$ cat src/rtl/vital_threshold_scheduler_pkg.sv
// Shared types and constants for the vital-sign threshold scheduler:
// FSM encoding, datapath widths, threshold reset values and the debounce counter helper.
package vital_threshold_scheduler_pkg;

    typedef enum logic [1:0] {
        ST_IDLE   = 2'd0,
        ST_CMP_LO = 2'd1,
        ST_CMP_HI = 2'd2,
        ST_COMMIT = 2'd3
    } state_t;

    localparam int SAMPLE_W = 8;
    localparam int CH_IDX_W = 3;
    localparam int CNT_W    = 4;

    localparam logic [SAMPLE_W-1:0] TH_LOW_RST  = 8'h00;
    localparam logic [SAMPLE_W-1:0] TH_HIGH_RST = 8'hFF;

    function automatic logic [CNT_W-1:0] sat_inc(input logic [CNT_W-1:0] cnt,
                                                 input logic [CNT_W-1:0] limit);
        return (cnt >= limit) ? limit : cnt + 4'd1;
    endfunction

endpackage

$ cat src/rtl/vital_threshold_scheduler_if.sv
// Sample/config/alarm bus between the sensor front end, the alarm logic and the scheduler.
interface vital_threshold_scheduler_if
    import vital_threshold_scheduler_pkg::*;
#(
    parameter int NUM_CH = 4
) ();

    logic                         sampleValid;
    logic [NUM_CH*SAMPLE_W-1:0]   sampleVec;
    logic                         cfgWe;
    logic [CH_IDX_W-1:0]          cfgCh;
    logic [SAMPLE_W-1:0]          cfgLow;
    logic [SAMPLE_W-1:0]          cfgHigh;
    logic [NUM_CH-1:0]            alarmAck;
    logic                         busy;
    logic                         scanDone;
    logic [NUM_CH-1:0]            lowFlag;
    logic [NUM_CH-1:0]            highFlag;
    logic [NUM_CH-1:0]            alarm;

    modport master (
        output sampleValid, sampleVec, cfgWe, cfgCh, cfgLow, cfgHigh, alarmAck,
        input  busy, scanDone, lowFlag, highFlag, alarm
    );

    modport slave (
        input  sampleValid, sampleVec, cfgWe, cfgCh, cfgLow, cfgHigh, alarmAck,
        output busy, scanDone, lowFlag, highFlag, alarm
    );

endinterface

$ cat src/rtl/vital_threshold_bank.sv
// Per-channel low/high threshold register file; writes are accepted only while the scheduler is idle.
module vital_threshold_bank
    import vital_threshold_scheduler_pkg::*;
#(
    parameter int NUM_CH = 4
) (
    input  logic                clock,
    input  logic                resetN,
    input  logic                busy_i,
    input  logic                wr_en_i,
    input  logic [CH_IDX_W-1:0] wr_ch_i,
    input  logic [SAMPLE_W-1:0] wr_low_i,
    input  logic [SAMPLE_W-1:0] wr_high_i,
    input  logic [CH_IDX_W-1:0] rd_ch_i,
    output logic [SAMPLE_W-1:0] rd_low_o,
    output logic [SAMPLE_W-1:0] rd_high_o
);

    logic [SAMPLE_W-1:0] low_q  [NUM_CH];
    logic [SAMPLE_W-1:0] high_q [NUM_CH];

    // Threshold storage; an index outside the channel range matches no entry and is dropped.
    always_ff @(posedge clock or negedge resetN) begin
        if (!resetN) begin
            for (int i = 0; i < NUM_CH; i++) begin
                low_q[i]  <= TH_LOW_RST;
                high_q[i] <= TH_HIGH_RST;
            end
        end else begin
            for (int i = 0; i < NUM_CH; i++) begin
                if (wr_en_i && !busy_i && (wr_ch_i == CH_IDX_W'(i))) begin
                    low_q[i]  <= wr_low_i;
                    high_q[i] <= wr_high_i;
                end
            end
        end
    end

    // Read mux for the channel whose operands are loaded next.
    always_comb begin
        rd_low_o  = TH_LOW_RST;
        rd_high_o = TH_HIGH_RST;
        for (int i = 0; i < NUM_CH; i++) begin
            rd_low_o  = (rd_ch_i == CH_IDX_W'(i)) ? low_q[i]  : rd_low_o;
            rd_high_o = (rd_ch_i == CH_IDX_W'(i)) ? high_q[i] : rd_high_o;
        end
    end

endmodule

$ cat src/rtl/vital_threshold_scheduler.sv
// Time-shares one external magnitude comparator across NUM_CH vital-sign channels,
// debouncing out-of-range readings into latched per-channel alarms.
module vital_threshold_scheduler
    import vital_threshold_scheduler_pkg::*;
#(
    parameter int NUM_CH  = 4,
    parameter int PERSIST = 3
) (
    input  logic                   clock,
    input  logic                   resetN,
    vital_threshold_scheduler_if.slave bus,
    output logic [SAMPLE_W-1:0]    cmpP,
    output logic [SAMPLE_W-1:0]    cmpQ,
    input  logic                   cmpLess,
    input  logic                   cmpEqual,
    input  logic                   cmpGreater
);

    state_t                      state_q;
    logic [CH_IDX_W-1:0]         ch_q;
    logic [CH_IDX_W-1:0]         rd_ch_d;
    logic [NUM_CH*SAMPLE_W-1:0]  sample_q;
    logic [NUM_CH*SAMPLE_W-1:0]  sample_src_s;
    logic [SAMPLE_W-1:0]         next_sample_d;
    logic [SAMPLE_W-1:0]         th_low_s;
    logic [SAMPLE_W-1:0]         th_high_s;
    logic [SAMPLE_W-1:0]         cmp_p_q;
    logic [SAMPLE_W-1:0]         cmp_q_q;
    logic [NUM_CH-1:0]           low_viol_q;
    logic [NUM_CH-1:0]           high_viol_q;
    logic [NUM_CH-1:0]           viol_s;
    logic [NUM_CH-1:0]           low_flag_q;
    logic [NUM_CH-1:0]           high_flag_q;
    logic [NUM_CH-1:0]           alarm_q;
    logic [CNT_W-1:0]            cnt_q     [NUM_CH];
    logic [CNT_W-1:0]            cnt_inc_s [NUM_CH];
    logic                        busy_q;
    logic                        scan_done_q;
    logic                        last_ch_s;

    assign last_ch_s    = (ch_q == CH_IDX_W'(NUM_CH - 1));
    assign sample_src_s = (state_q == ST_IDLE) ? bus.sampleVec : sample_q;
    assign viol_s       = low_viol_q | high_viol_q;

    vital_threshold_bank #(.NUM_CH(NUM_CH)) u_bank (
        .clock     (clock),
        .resetN    (resetN),
        .busy_i    (busy_q),
        .wr_en_i   (bus.cfgWe),
        .wr_ch_i   (bus.cfgCh),
        .wr_low_i  (bus.cfgLow),
        .wr_high_i (bus.cfgHigh),
        .rd_ch_i   (rd_ch_d),
        .rd_low_o  (th_low_s),
        .rd_high_o (th_high_s)
    );

    // Channel whose operands get loaded at the coming edge; never steps past the last channel.
    always_comb begin
        rd_ch_d = '0;
        case (state_q)
            ST_CMP_LO: rd_ch_d = ch_q;
            ST_CMP_HI: rd_ch_d = last_ch_s ? '0 : ch_q + CH_IDX_W'(1);
            default:   rd_ch_d = '0;
        endcase
    end

    // Sample byte for that channel plus the saturating counter candidates.
    always_comb begin
        next_sample_d = '0;
        for (int i = 0; i < NUM_CH; i++) begin
            next_sample_d = (rd_ch_d == CH_IDX_W'(i)) ? sample_src_s[i*SAMPLE_W +: SAMPLE_W]
                                                      : next_sample_d;
            cnt_inc_s[i]  = sat_inc(cnt_q[i], CNT_W'(PERSIST));
        end
    end

    // Scan FSM: operands are registered one edge ahead so the comparator result is valid in-state.
    always_ff @(posedge clock or negedge resetN) begin
        if (!resetN) begin
            state_q     <= ST_IDLE;
            ch_q        <= '0;
            sample_q    <= '0;
            cmp_p_q     <= '0;
            cmp_q_q     <= '0;
            low_viol_q  <= '0;
            high_viol_q <= '0;
            low_flag_q  <= '0;
            high_flag_q <= '0;
            alarm_q     <= '0;
            busy_q      <= 1'b0;
            scan_done_q <= 1'b0;
            for (int i = 0; i < NUM_CH; i++) begin
                cnt_q[i] <= '0;
            end
        end else begin
            scan_done_q <= 1'b0;
            for (int i = 0; i < NUM_CH; i++) begin
                if (bus.alarmAck[i] && (cnt_q[i] == CNT_W'(0))) begin
                    alarm_q[i] <= 1'b0;
                end
            end
            case (state_q)
                ST_IDLE: begin
                    if (bus.sampleValid) begin
                        sample_q <= bus.sampleVec;
                        ch_q     <= '0;
                        cmp_p_q  <= next_sample_d;
                        cmp_q_q  <= th_low_s;
                        busy_q   <= 1'b1;
                        state_q  <= ST_CMP_LO;
                    end
                end
                ST_CMP_LO: begin
                    // Equality with a threshold is in range even if the comparator glitches both bits.
                    for (int i = 0; i < NUM_CH; i++) begin
                        if (ch_q == CH_IDX_W'(i)) begin
                            low_viol_q[i] <= cmpLess & ~cmpEqual;
                        end
                    end
                    cmp_q_q <= th_high_s;
                    state_q <= ST_CMP_HI;
                end
                ST_CMP_HI: begin
                    for (int i = 0; i < NUM_CH; i++) begin
                        if (ch_q == CH_IDX_W'(i)) begin
                            high_viol_q[i] <= cmpGreater & ~cmpEqual;
                        end
                    end
                    if (last_ch_s) begin
                        cmp_p_q     <= '0;
                        cmp_q_q     <= '0;
                        scan_done_q <= 1'b1;
                        state_q     <= ST_COMMIT;
                    end else begin
                        ch_q    <= ch_q + CH_IDX_W'(1);
                        cmp_p_q <= next_sample_d;
                        cmp_q_q <= th_low_s;
                        state_q <= ST_CMP_LO;
                    end
                end
                ST_COMMIT: begin
                    low_flag_q  <= low_viol_q;
                    high_flag_q <= high_viol_q;
                    // Both bounds violated (low > high) still counts as one violating scan.
                    for (int i = 0; i < NUM_CH; i++) begin
                        if (viol_s[i]) begin
                            cnt_q[i] <= cnt_inc_s[i];
                            if (cnt_inc_s[i] == CNT_W'(PERSIST)) begin
                                alarm_q[i] <= 1'b1;
                            end
                        end else begin
                            cnt_q[i] <= '0;
                        end
                    end
                    busy_q  <= 1'b0;
                    state_q <= ST_IDLE;
                end
                default: begin
                    busy_q  <= 1'b0;
                    state_q <= ST_IDLE;
                end
            endcase
        end
    end

    assign cmpP         = cmp_p_q;
    assign cmpQ         = cmp_q_q;
    assign bus.busy     = busy_q;
    assign bus.scanDone = scan_done_q;
    assign bus.lowFlag  = low_flag_q;
    assign bus.highFlag = high_flag_q;
    assign bus.alarm    = alarm_q;

endmodule

$ cat src/flat_wrapper.sv
// flat-port wrapper written by rule: the top's interface ports become plain ports
module vital_threshold_scheduler_flat import vital_threshold_scheduler_pkg::*;
#(
    parameter int NUM_CH  = 4,
    parameter int PERSIST = 3
)
  (clock, resetN, cmpP, cmpQ, cmpLess, cmpEqual, cmpGreater, bus_sampleValid, bus_sampleVec, bus_cfgWe, bus_cfgCh, bus_cfgLow, bus_cfgHigh, bus_alarmAck, bus_busy, bus_scanDone, bus_lowFlag, bus_highFlag, bus_alarm);
  vital_threshold_scheduler_if #(.NUM_CH(NUM_CH)) bus_i ();
  input  logic clock;
  input  logic resetN;
  output logic [SAMPLE_W-1:0] cmpP;
  output logic [SAMPLE_W-1:0] cmpQ;
  input  logic cmpLess;
  input  logic cmpEqual;
  input  logic cmpGreater;
  input wire logic [$bits(bus_i.sampleValid)-1:0] bus_sampleValid;
  input wire logic [$bits(bus_i.sampleVec)-1:0] bus_sampleVec;
  input wire logic [$bits(bus_i.cfgWe)-1:0] bus_cfgWe;
  input wire logic [$bits(bus_i.cfgCh)-1:0] bus_cfgCh;
  input wire logic [$bits(bus_i.cfgLow)-1:0] bus_cfgLow;
  input wire logic [$bits(bus_i.cfgHigh)-1:0] bus_cfgHigh;
  input wire logic [$bits(bus_i.alarmAck)-1:0] bus_alarmAck;
  output wire logic [$bits(bus_i.busy)-1:0] bus_busy;
  output wire logic [$bits(bus_i.scanDone)-1:0] bus_scanDone;
  output wire logic [$bits(bus_i.lowFlag)-1:0] bus_lowFlag;
  output wire logic [$bits(bus_i.highFlag)-1:0] bus_highFlag;
  output wire logic [$bits(bus_i.alarm)-1:0] bus_alarm;
  assign bus_i.sampleValid = bus_sampleValid;
  assign bus_i.sampleVec = bus_sampleVec;
  assign bus_i.cfgWe = bus_cfgWe;
  assign bus_i.cfgCh = bus_cfgCh;
  assign bus_i.cfgLow = bus_cfgLow;
  assign bus_i.cfgHigh = bus_cfgHigh;
  assign bus_i.alarmAck = bus_alarmAck;
  assign bus_busy = bus_i.busy;
  assign bus_scanDone = bus_i.scanDone;
  assign bus_lowFlag = bus_i.lowFlag;
  assign bus_highFlag = bus_i.highFlag;
  assign bus_alarm = bus_i.alarm;
  vital_threshold_scheduler #(.NUM_CH(NUM_CH), .PERSIST(PERSIST)) u_core (.clock(clock), .resetN(resetN), .bus(bus_i), .cmpP(cmpP), .cmpQ(cmpQ), .cmpLess(cmpLess), .cmpEqual(cmpEqual), .cmpGreater(cmpGreater));
endmodule
$ cat config.mk
export PLATFORM = ihp-sg13g2
export DESIGN_NAME = vital_threshold_scheduler_flat
export DESIGN_NICKNAME = d
export VERILOG_FILES = /design/src/rtl/vital_threshold_scheduler_pkg.sv /design/src/rtl/vital_threshold_scheduler_if.sv /design/src/rtl/vital_threshold_bank.sv /design/src/rtl/vital_threshold_scheduler.sv /design/src/flat_wrapper.sv
export SDC_FILE = /design/constraint.sdc
export NUM_CORES = 1
export LEC_CHECK = 0
export BUFFER_PORTS_ARGS = -buffer_cell sg13g2_buf_2
export CORE_ASPECT_RATIO = 1.1
export CORE_UTILIZATION = 55
export DETAILED_ROUTE_END_ITERATION = 8
export PLACE_DENSITY = 0.89
export SYNTH_ARGS = -nofsm -noshare
export SYNTH_HDL_FRONTEND = slang
export SYNTH_SLANG_ARGS = --single-unit
$ cat constraint.sdc
create_clock -name clock -period 1.5 [get_ports clock]
set_clock_uncertainty 0.05 [all_clocks]
set_input_delay 0.075 -clock clock [delete_from_list [all_inputs] [get_ports clock]]
set_output_delay 0.075 -clock clock [all_outputs]
set_load 0.01 [all_outputs]
### Word-level counts from Yosys, hierarchy flattened

Cells that the tools add are included.

| word-level totals | value |
|---|---|
| output and inout bits | 30 |
| word-level logic and storage cells | 147 |
| input port bits | 62 |
| flip-flop bits (word level) | 155 |

| operators by class | value |
|---|---|
| add/subtract/negate cells | 5 |
| magnitude comparators | 4 |
| equal/unequal tests | 18 |
| muxes and demuxes | 52 |
| reduce and logical (&&, ||, !) cells | 34 |
| bitwise logic cells | 4 |

Operator list:

| operator | number |
|---|---|
| 2-to-1 mux 8 bit | 16 |
| 2-to-1 mux 4 bit | 9 |
| 2-to-1 mux 32 bit | 1 |
| case mux 8 bit (3 select lines) | 1 |
| AND reduction 2 bit | 12 |
| == test 3 x 2 -> 1 bit, second input constant | 6 |
| adder 4 x 1 -> 4 bit, second input constant | 4 |
| == test 4 x 2 -> 1 bit, second input constant | 4 |
| greater-or-equal comparator 4 x 2 -> 1 bit, second input constant | 4 |
| zero test 4 bit | 4 |
| case mux 8 bit (2 select lines) | 1 |
| 2-to-1 mux 1 bit | 15 |
| case mux 3 bit (2 select lines) | 2 |
| == test 3 x 1 -> 1 bit, second input constant | 3 |
| logical AND 1 bit | 9 |
| zero test 3 bit | 3 |
| 2-to-1 mux 3 bit | 3 |
| case mux 2 bit (4 select lines) | 1 |
| == test 2 bit, second input constant | 2 |
| 2-to-1 mux 2 bit | 2 |
| inequality test 2 bit, second input constant | 2 |
| OR 4 bit | 1 |
| nonzero test 2 bit | 2 |
| adder 3 x 1 -> 3 bit, second input constant | 1 |
| 8 further kinds | 9 |

### Depth between registers and ports, before layout

| depth | value |
|---|---|
| depth in word-level cells | 10 |
| mapped depth | 8 |
| mapped depth without buffers | 5 |

### Hierarchy

A second synthesis with hierarchy kept.

| unflattened totals | value |
|---|---|
| cells, all modules | 523 |
| area, all modules | 12351.8 sq um |

By module, submodules not included:

| module | cells an instance | seq. area each (sq um) | area an instance (sq um) | instances |
|---|---|---|---|---|
| vital_threshold_scheduler | 336 | 4066.1 | 7010.2 | 1 |
| vital_threshold_bank | 187 | 3135.3 | 5341.6 | 1 |

### Worst setup path after synthesis

Ideal clock, no wire load.

| timing | value |
|---|---|
| path type | register -> register |
| start | register u_core.state_q[0] |
| end | register u_core.cmp_p_q[0] (netlist: u_core.cmpP[0]) |
| path buffers | 2 |
| data required time | 1.326 ns |
| setup time | 0.124 ns |
| stages on the path, launching flop included | 8 |
| path slack | 0.414 ns |
| arrival | 0.912 ns |
| clock period less this slack | 1.086 ns |
| path through | dfrbpq_1 -> nor2b_2 -> buf_8 -> nand3_1 -> a21oi_2 -> buf_8 -> a22oi_1 -> a21oi_1 |

| on the way | value |
|---|---|
| cells in the longest elaborated chain, start to end | 9 |
| elaborated cells between the ends (all ways) | 19 |
| those cells by class | eq/ne (6); mux (9); reduce/logical (4) |

RTL lines:

| element | RTL line | text |
|---|---|---|
| start, declared | vital_threshold_scheduler.sv:19 | `state_t state_q;` |
| start signal, assigned | vital_threshold_scheduler.sv:81 | `state_q <= ST_IDLE;` |
| start signal, assigned | vital_threshold_scheduler.sv:111 | `state_q <= ST_CMP_LO;` |
| start signal, assigned | vital_threshold_scheduler.sv:122 | `state_q <= ST_CMP_HI;` |
| == test 2 bit / == test 2 x 1 -> 1 bit (equally long branches) | vital_threshold_scheduler.sv:61, vital_threshold_scheduler.sv:103 |  |
| case mux 3 bit (2 select lines) | vital_threshold_scheduler.sv:61 | `case (state_q)` |
| zero test 3 bit | vital_threshold_scheduler.sv:72 | `next_sample_d = (rd_ch_d == CH_IDX_W'(i)) ? sample_src_s[i*SAMPLE_W +: SAMPLE_W]` |
| 2-to-1 mux 8 bit (4 in series) | vital_threshold_scheduler.sv:72 |  |
| 2-to-1 mux 8 bit (on tied branches) | vital_threshold_scheduler.sv:130, vital_threshold_scheduler.sv:105 |  |
| case mux 8 bit (2 select lines) | vital_threshold_scheduler.sv:103 | `case (state_q)` |
| end signal, assigned | vital_threshold_scheduler.sv:108 | `cmp_p_q <= next_sample_d;` |
| end signal, assigned | vital_threshold_scheduler.sv:137 | `cmp_p_q <= next_sample_d;` |
| end, declared | vital_threshold_scheduler.sv:27 | `logic [SAMPLE_W-1:0] cmp_p_q;` |

Parallel ways exist; a longest one is shown, timed or not. The select of a mux whose other input is x is not followed.
A chain may end at the register's enable or synchronous reset.

### Worst setup path in the final report

| timing | value |
|---|---|
| start | register u_core.state_q[0] |
| end | register u_core.cmp_p_q[3] (netlist: u_core.cmpP[3]) |

Same word-level chain as after synthesis.

==> impl_metrics.tcl <==
set metrics [dict create \
    r2r-start "u_core.state_q[0]$_DFFE_PN0P_" \
    slew_viol_final 0 \
    vias 5975 \
    pwr-share-clk_pct 27.2 \
    antenna_left 0 \
    min_period_ps 1453 \
    pwr-share-seq_pct 50.2 \
    globalplace.congestion 0.5108 \
    clkSinkCount 147 \
    avgSynthCellArea_um2 20.54 \
    p_switching_mw 4.181 \
    finalSetupTns_ps 0 \
    run_status "complete, but fails checks" \
    internal-power_mw 12.80 \
    peakVddDrop_v 0.009854 \
    grt_overflow 0 \
    detail_route.wl_per_cell_um 32.85 \
    arrival_ps 1630 \
    worst_slew_pin_slew_ps 366.7 \
    firstDrtPassIters 5 \
    slowest_delay_ps 300 \
    htreeDepth 5 \
    p_total_mw 16.98 \
    rows 41 \
    required_ps 1670 \
    powerDensity_mw_per_mm2 1069 \
    clk_latency_ps 370 \
    maxSlewHeadroom_pct 85.38 \
    fin_crit_sh_pct 96.89 \
    io_buffers 91 \
    worstPathCellList "nor2b_2 -> nand3_1 -> a21oi_2 -> buf_4 -> a22oi_1 -> a21oi_1" \
    dieWidth_um 179.3 \
    critPathTopFamily "compound AO/OA/AOI/OAI gates" \
    die_h_um 193.7 \
    grtUsageTotal_pct 10.98 \
    yosysWarningCount 1 \
    synthesis.area_mm2 0.01259 \
    grt_pass1_wl_mm 42.88 \
    rsz0062_at_grt "true" \
    reg2reg_depth 6 \
    fin_cells 858 \
    cts_tree "built" \
    cts-root-buf "buf_8" \
    synth-seq-cells 147 \
    drc 0 \
    n_antenna_cell 0 \
    r2r_slack_ps 50 \
    pwr-share-comb_pct 22.6 \
    drv_cap 0 \
    io_pins 92 \
    synth_cell_types 33 \
    totalWireLength_mm 28.19 \
    grt_max_degree 17 \
    r2r-end "u_core.cmpP[3]$_DFFE_PN0P_" \
    fanout_violations 1 \
    ys_seq_area_share_pct 57.20 \
    violations "fanout limit" \
    setup_viol 0 \
    cp-end-kind "register" \
    hold_path_class "in2async" \
    hold_viol 0 \
    initialDrtViolationCount 597 \
    cts_made_buffers 49 \
    die_area_mm2 0.03472 \
    cts_buffer_depth 3 \
    initial_utilization_pct 56.60 \
    nWellTaps 0 \
    switching_share_pct 24.62 \
    synth_nets 675 \
    worst-path-max-fanout 8 \
    viasPerCell 6.964 \
    fmax_ghz 0.6880 \
    drive_above_1_share_pct 18.65 \
    core_mm2 0.02224 \
    hold_ws_ps 35.38 \
    layout.nets 909 \
    areaGrowthSynthToFinish_pct 26.11 \
    grt_pass1_vias 5970 \
    cp-start-kind "register" \
    slowest_stage "dfrbpq_1" \
    dp.cells 739 \
    worst-setup-path-type "reg2reg" \
    power.leakage_nw 559.2 \
    critPathBufInv 1 \
    fin_util_pct 71.38 \
    path_clk_slew_ps 30 \
    dpl.hpwl_mm 18.86 \
    antenna_found_initial 0 \
    synthCells 613 \
]
==> flip-flops by register name, summed over array words and instances, names as in the netlist, 8 cells and up <==
| name | count |
|---|---|
| u_core.u_bank.high_q | 32 |
| u_core.u_bank.low_q | 32 |
| u_core.sample_q | 32 |
| u_core.cmpP | 8 |
| u_core.cmpQ | 8 |
| u_core.cnt_q | 8 |
==> cell usage in the layout (no fill, tap or decap), types with 10 or more instances in the layout <==
cell type,count
a21o_1,10
a21oi_1,29
a221oi_1,11
a22oi_1,22
and2_1,14
buf_1,73
buf_16,16
buf_2,98
buf_8,33
dfrbpq_1,147
dlygate4sd3_1,56
inv_1,23
mux2_1,98
nand2_1,60
nand2b_1,10
nand3_1,12
nor2_1,19
nor2b_1,11
o21ai_1,74
==> synth_stat cells <==
library cell  number  area, um2
buf_2             16      145.2
nor4_1             2      21.77
nor3_2             1      16.33
and2_1            14      127.0
buf_16             1      45.36
nand2_2            2      21.77
buf_8              9      212.3
nand2b_2           1      14.52
buf_1              6      43.55
dfrbpq_1         147       7201
nand2_1           60      435.5
nor2_2             2      21.77
inv_2              1      7.258
and3_1             8      101.6
or3_1              1      12.70
nand3_1           12      108.9
a21o_1            10      127.0
nand2b_1          10      90.72
buf_4             14      203.2
inv_1             10      54.43
mux2_1            98       1778
or2_1              6      54.43
nor2b_1           11      99.79
nor2_1            19      137.9
a221oi_1          11      159.7
a21oi_1           29      263.1
a21oi_2            2      29.03
nor3_1             8      72.58
nor2b_2            2      25.40
o21ai_1           74      671.3
nand3b_1           2      25.40
a22oi_1           22      238.7
nand4_1            2      21.77
==> through the flow <==
| stage | worst slack (ps) | cell area, um2 |
|---|---|---|
| after floorplan | 413.9 | 12590 |
| after global placement | 203.7 | 13380 |
| after detailed placement | 129.0 | 13380 |
| after CTS | 93.49 | 15870 |
| after global routing | -1.453 | 15880 |
| final | 46.60 | 15880 |
==> power groups by stage <==
stage,combinational [mW],clock (mW),sequential (mW)
after floorplan,2.72,0,8.27
after global placement,3.34,0,8.43
after detailed placement,3.52,0,8.50
after CTS,3.73,4.58,8.50
after global routing,4.14,4.80,8.64
final,3.84,4.61,8.53
==> per-layer routing <==
layer	global-route usage, %	wire length [um]	vias to the layer above
Metal5	0	35	-
Metal1	-	-	2768
Metal2	29.49	14970	2855
Metal3	14.79	10860	342
Metal4	1.319	2325	10
==> area by class of cell <==
type                            count  area (um2)
Clock inverter                     13       70.76
Fill cell                         840        6365
Sequential cell                   147        7201
Multi-Input combinational cell    409        4678
Inverter                           11       61.69
Clock buffer                       49        1504
Timing Repair Buffer              229        2362
==> how the worst max path moves through the flow <==
stage	from	to	slack, ps	cells past startpoint
after floorplan	u_core.state_q[0]$_DFFE_PN0P_	u_core.cmpP[0]$_DFFE_PN0P_	410	7
after global placement	u_core.state_q[1]$_DFFE_PN0P_	u_core.cmpQ[4]$_DFFE_PN0P_	200	6
after detailed placement	u_core.state_q[1]$_DFFE_PN0P_	u_core.cmpQ[4]$_DFFE_PN0P_	130	6
after CTS	u_core.state_q[1]$_DFFE_PN0P_	u_core.cmpQ[2]$_DFFE_PN0P_	90	7
after global routing	u_core.state_q[0]$_DFFE_PN0P_	u_core.sample_q[3]$_DFFE_PN0P_	-1	5
final	u_core.state_q[0]$_DFFE_PN0P_	u_core.cmpP[3]$_DFFE_PN0P_	50	6
==> cells by family after synthesis <==
kind of cell    after synthesis  share of synthesized area (%)
buf+inv                      57                          5.650
compound gates              148                          11.83
simple gates                163                          11.20
mux                          98                          14.12
flops                       147                          57.20
==> timing repair <==
item                                    in CTS  in global routing
endpoints found under the setup margin       0                  5
endpoints found under the hold margin      109                  0
setup buffers                                0                  1
hold buffers                                56                  0
gates resized for setup                      0                  2
Note: power is estimated with default switching activity, not from simulation.
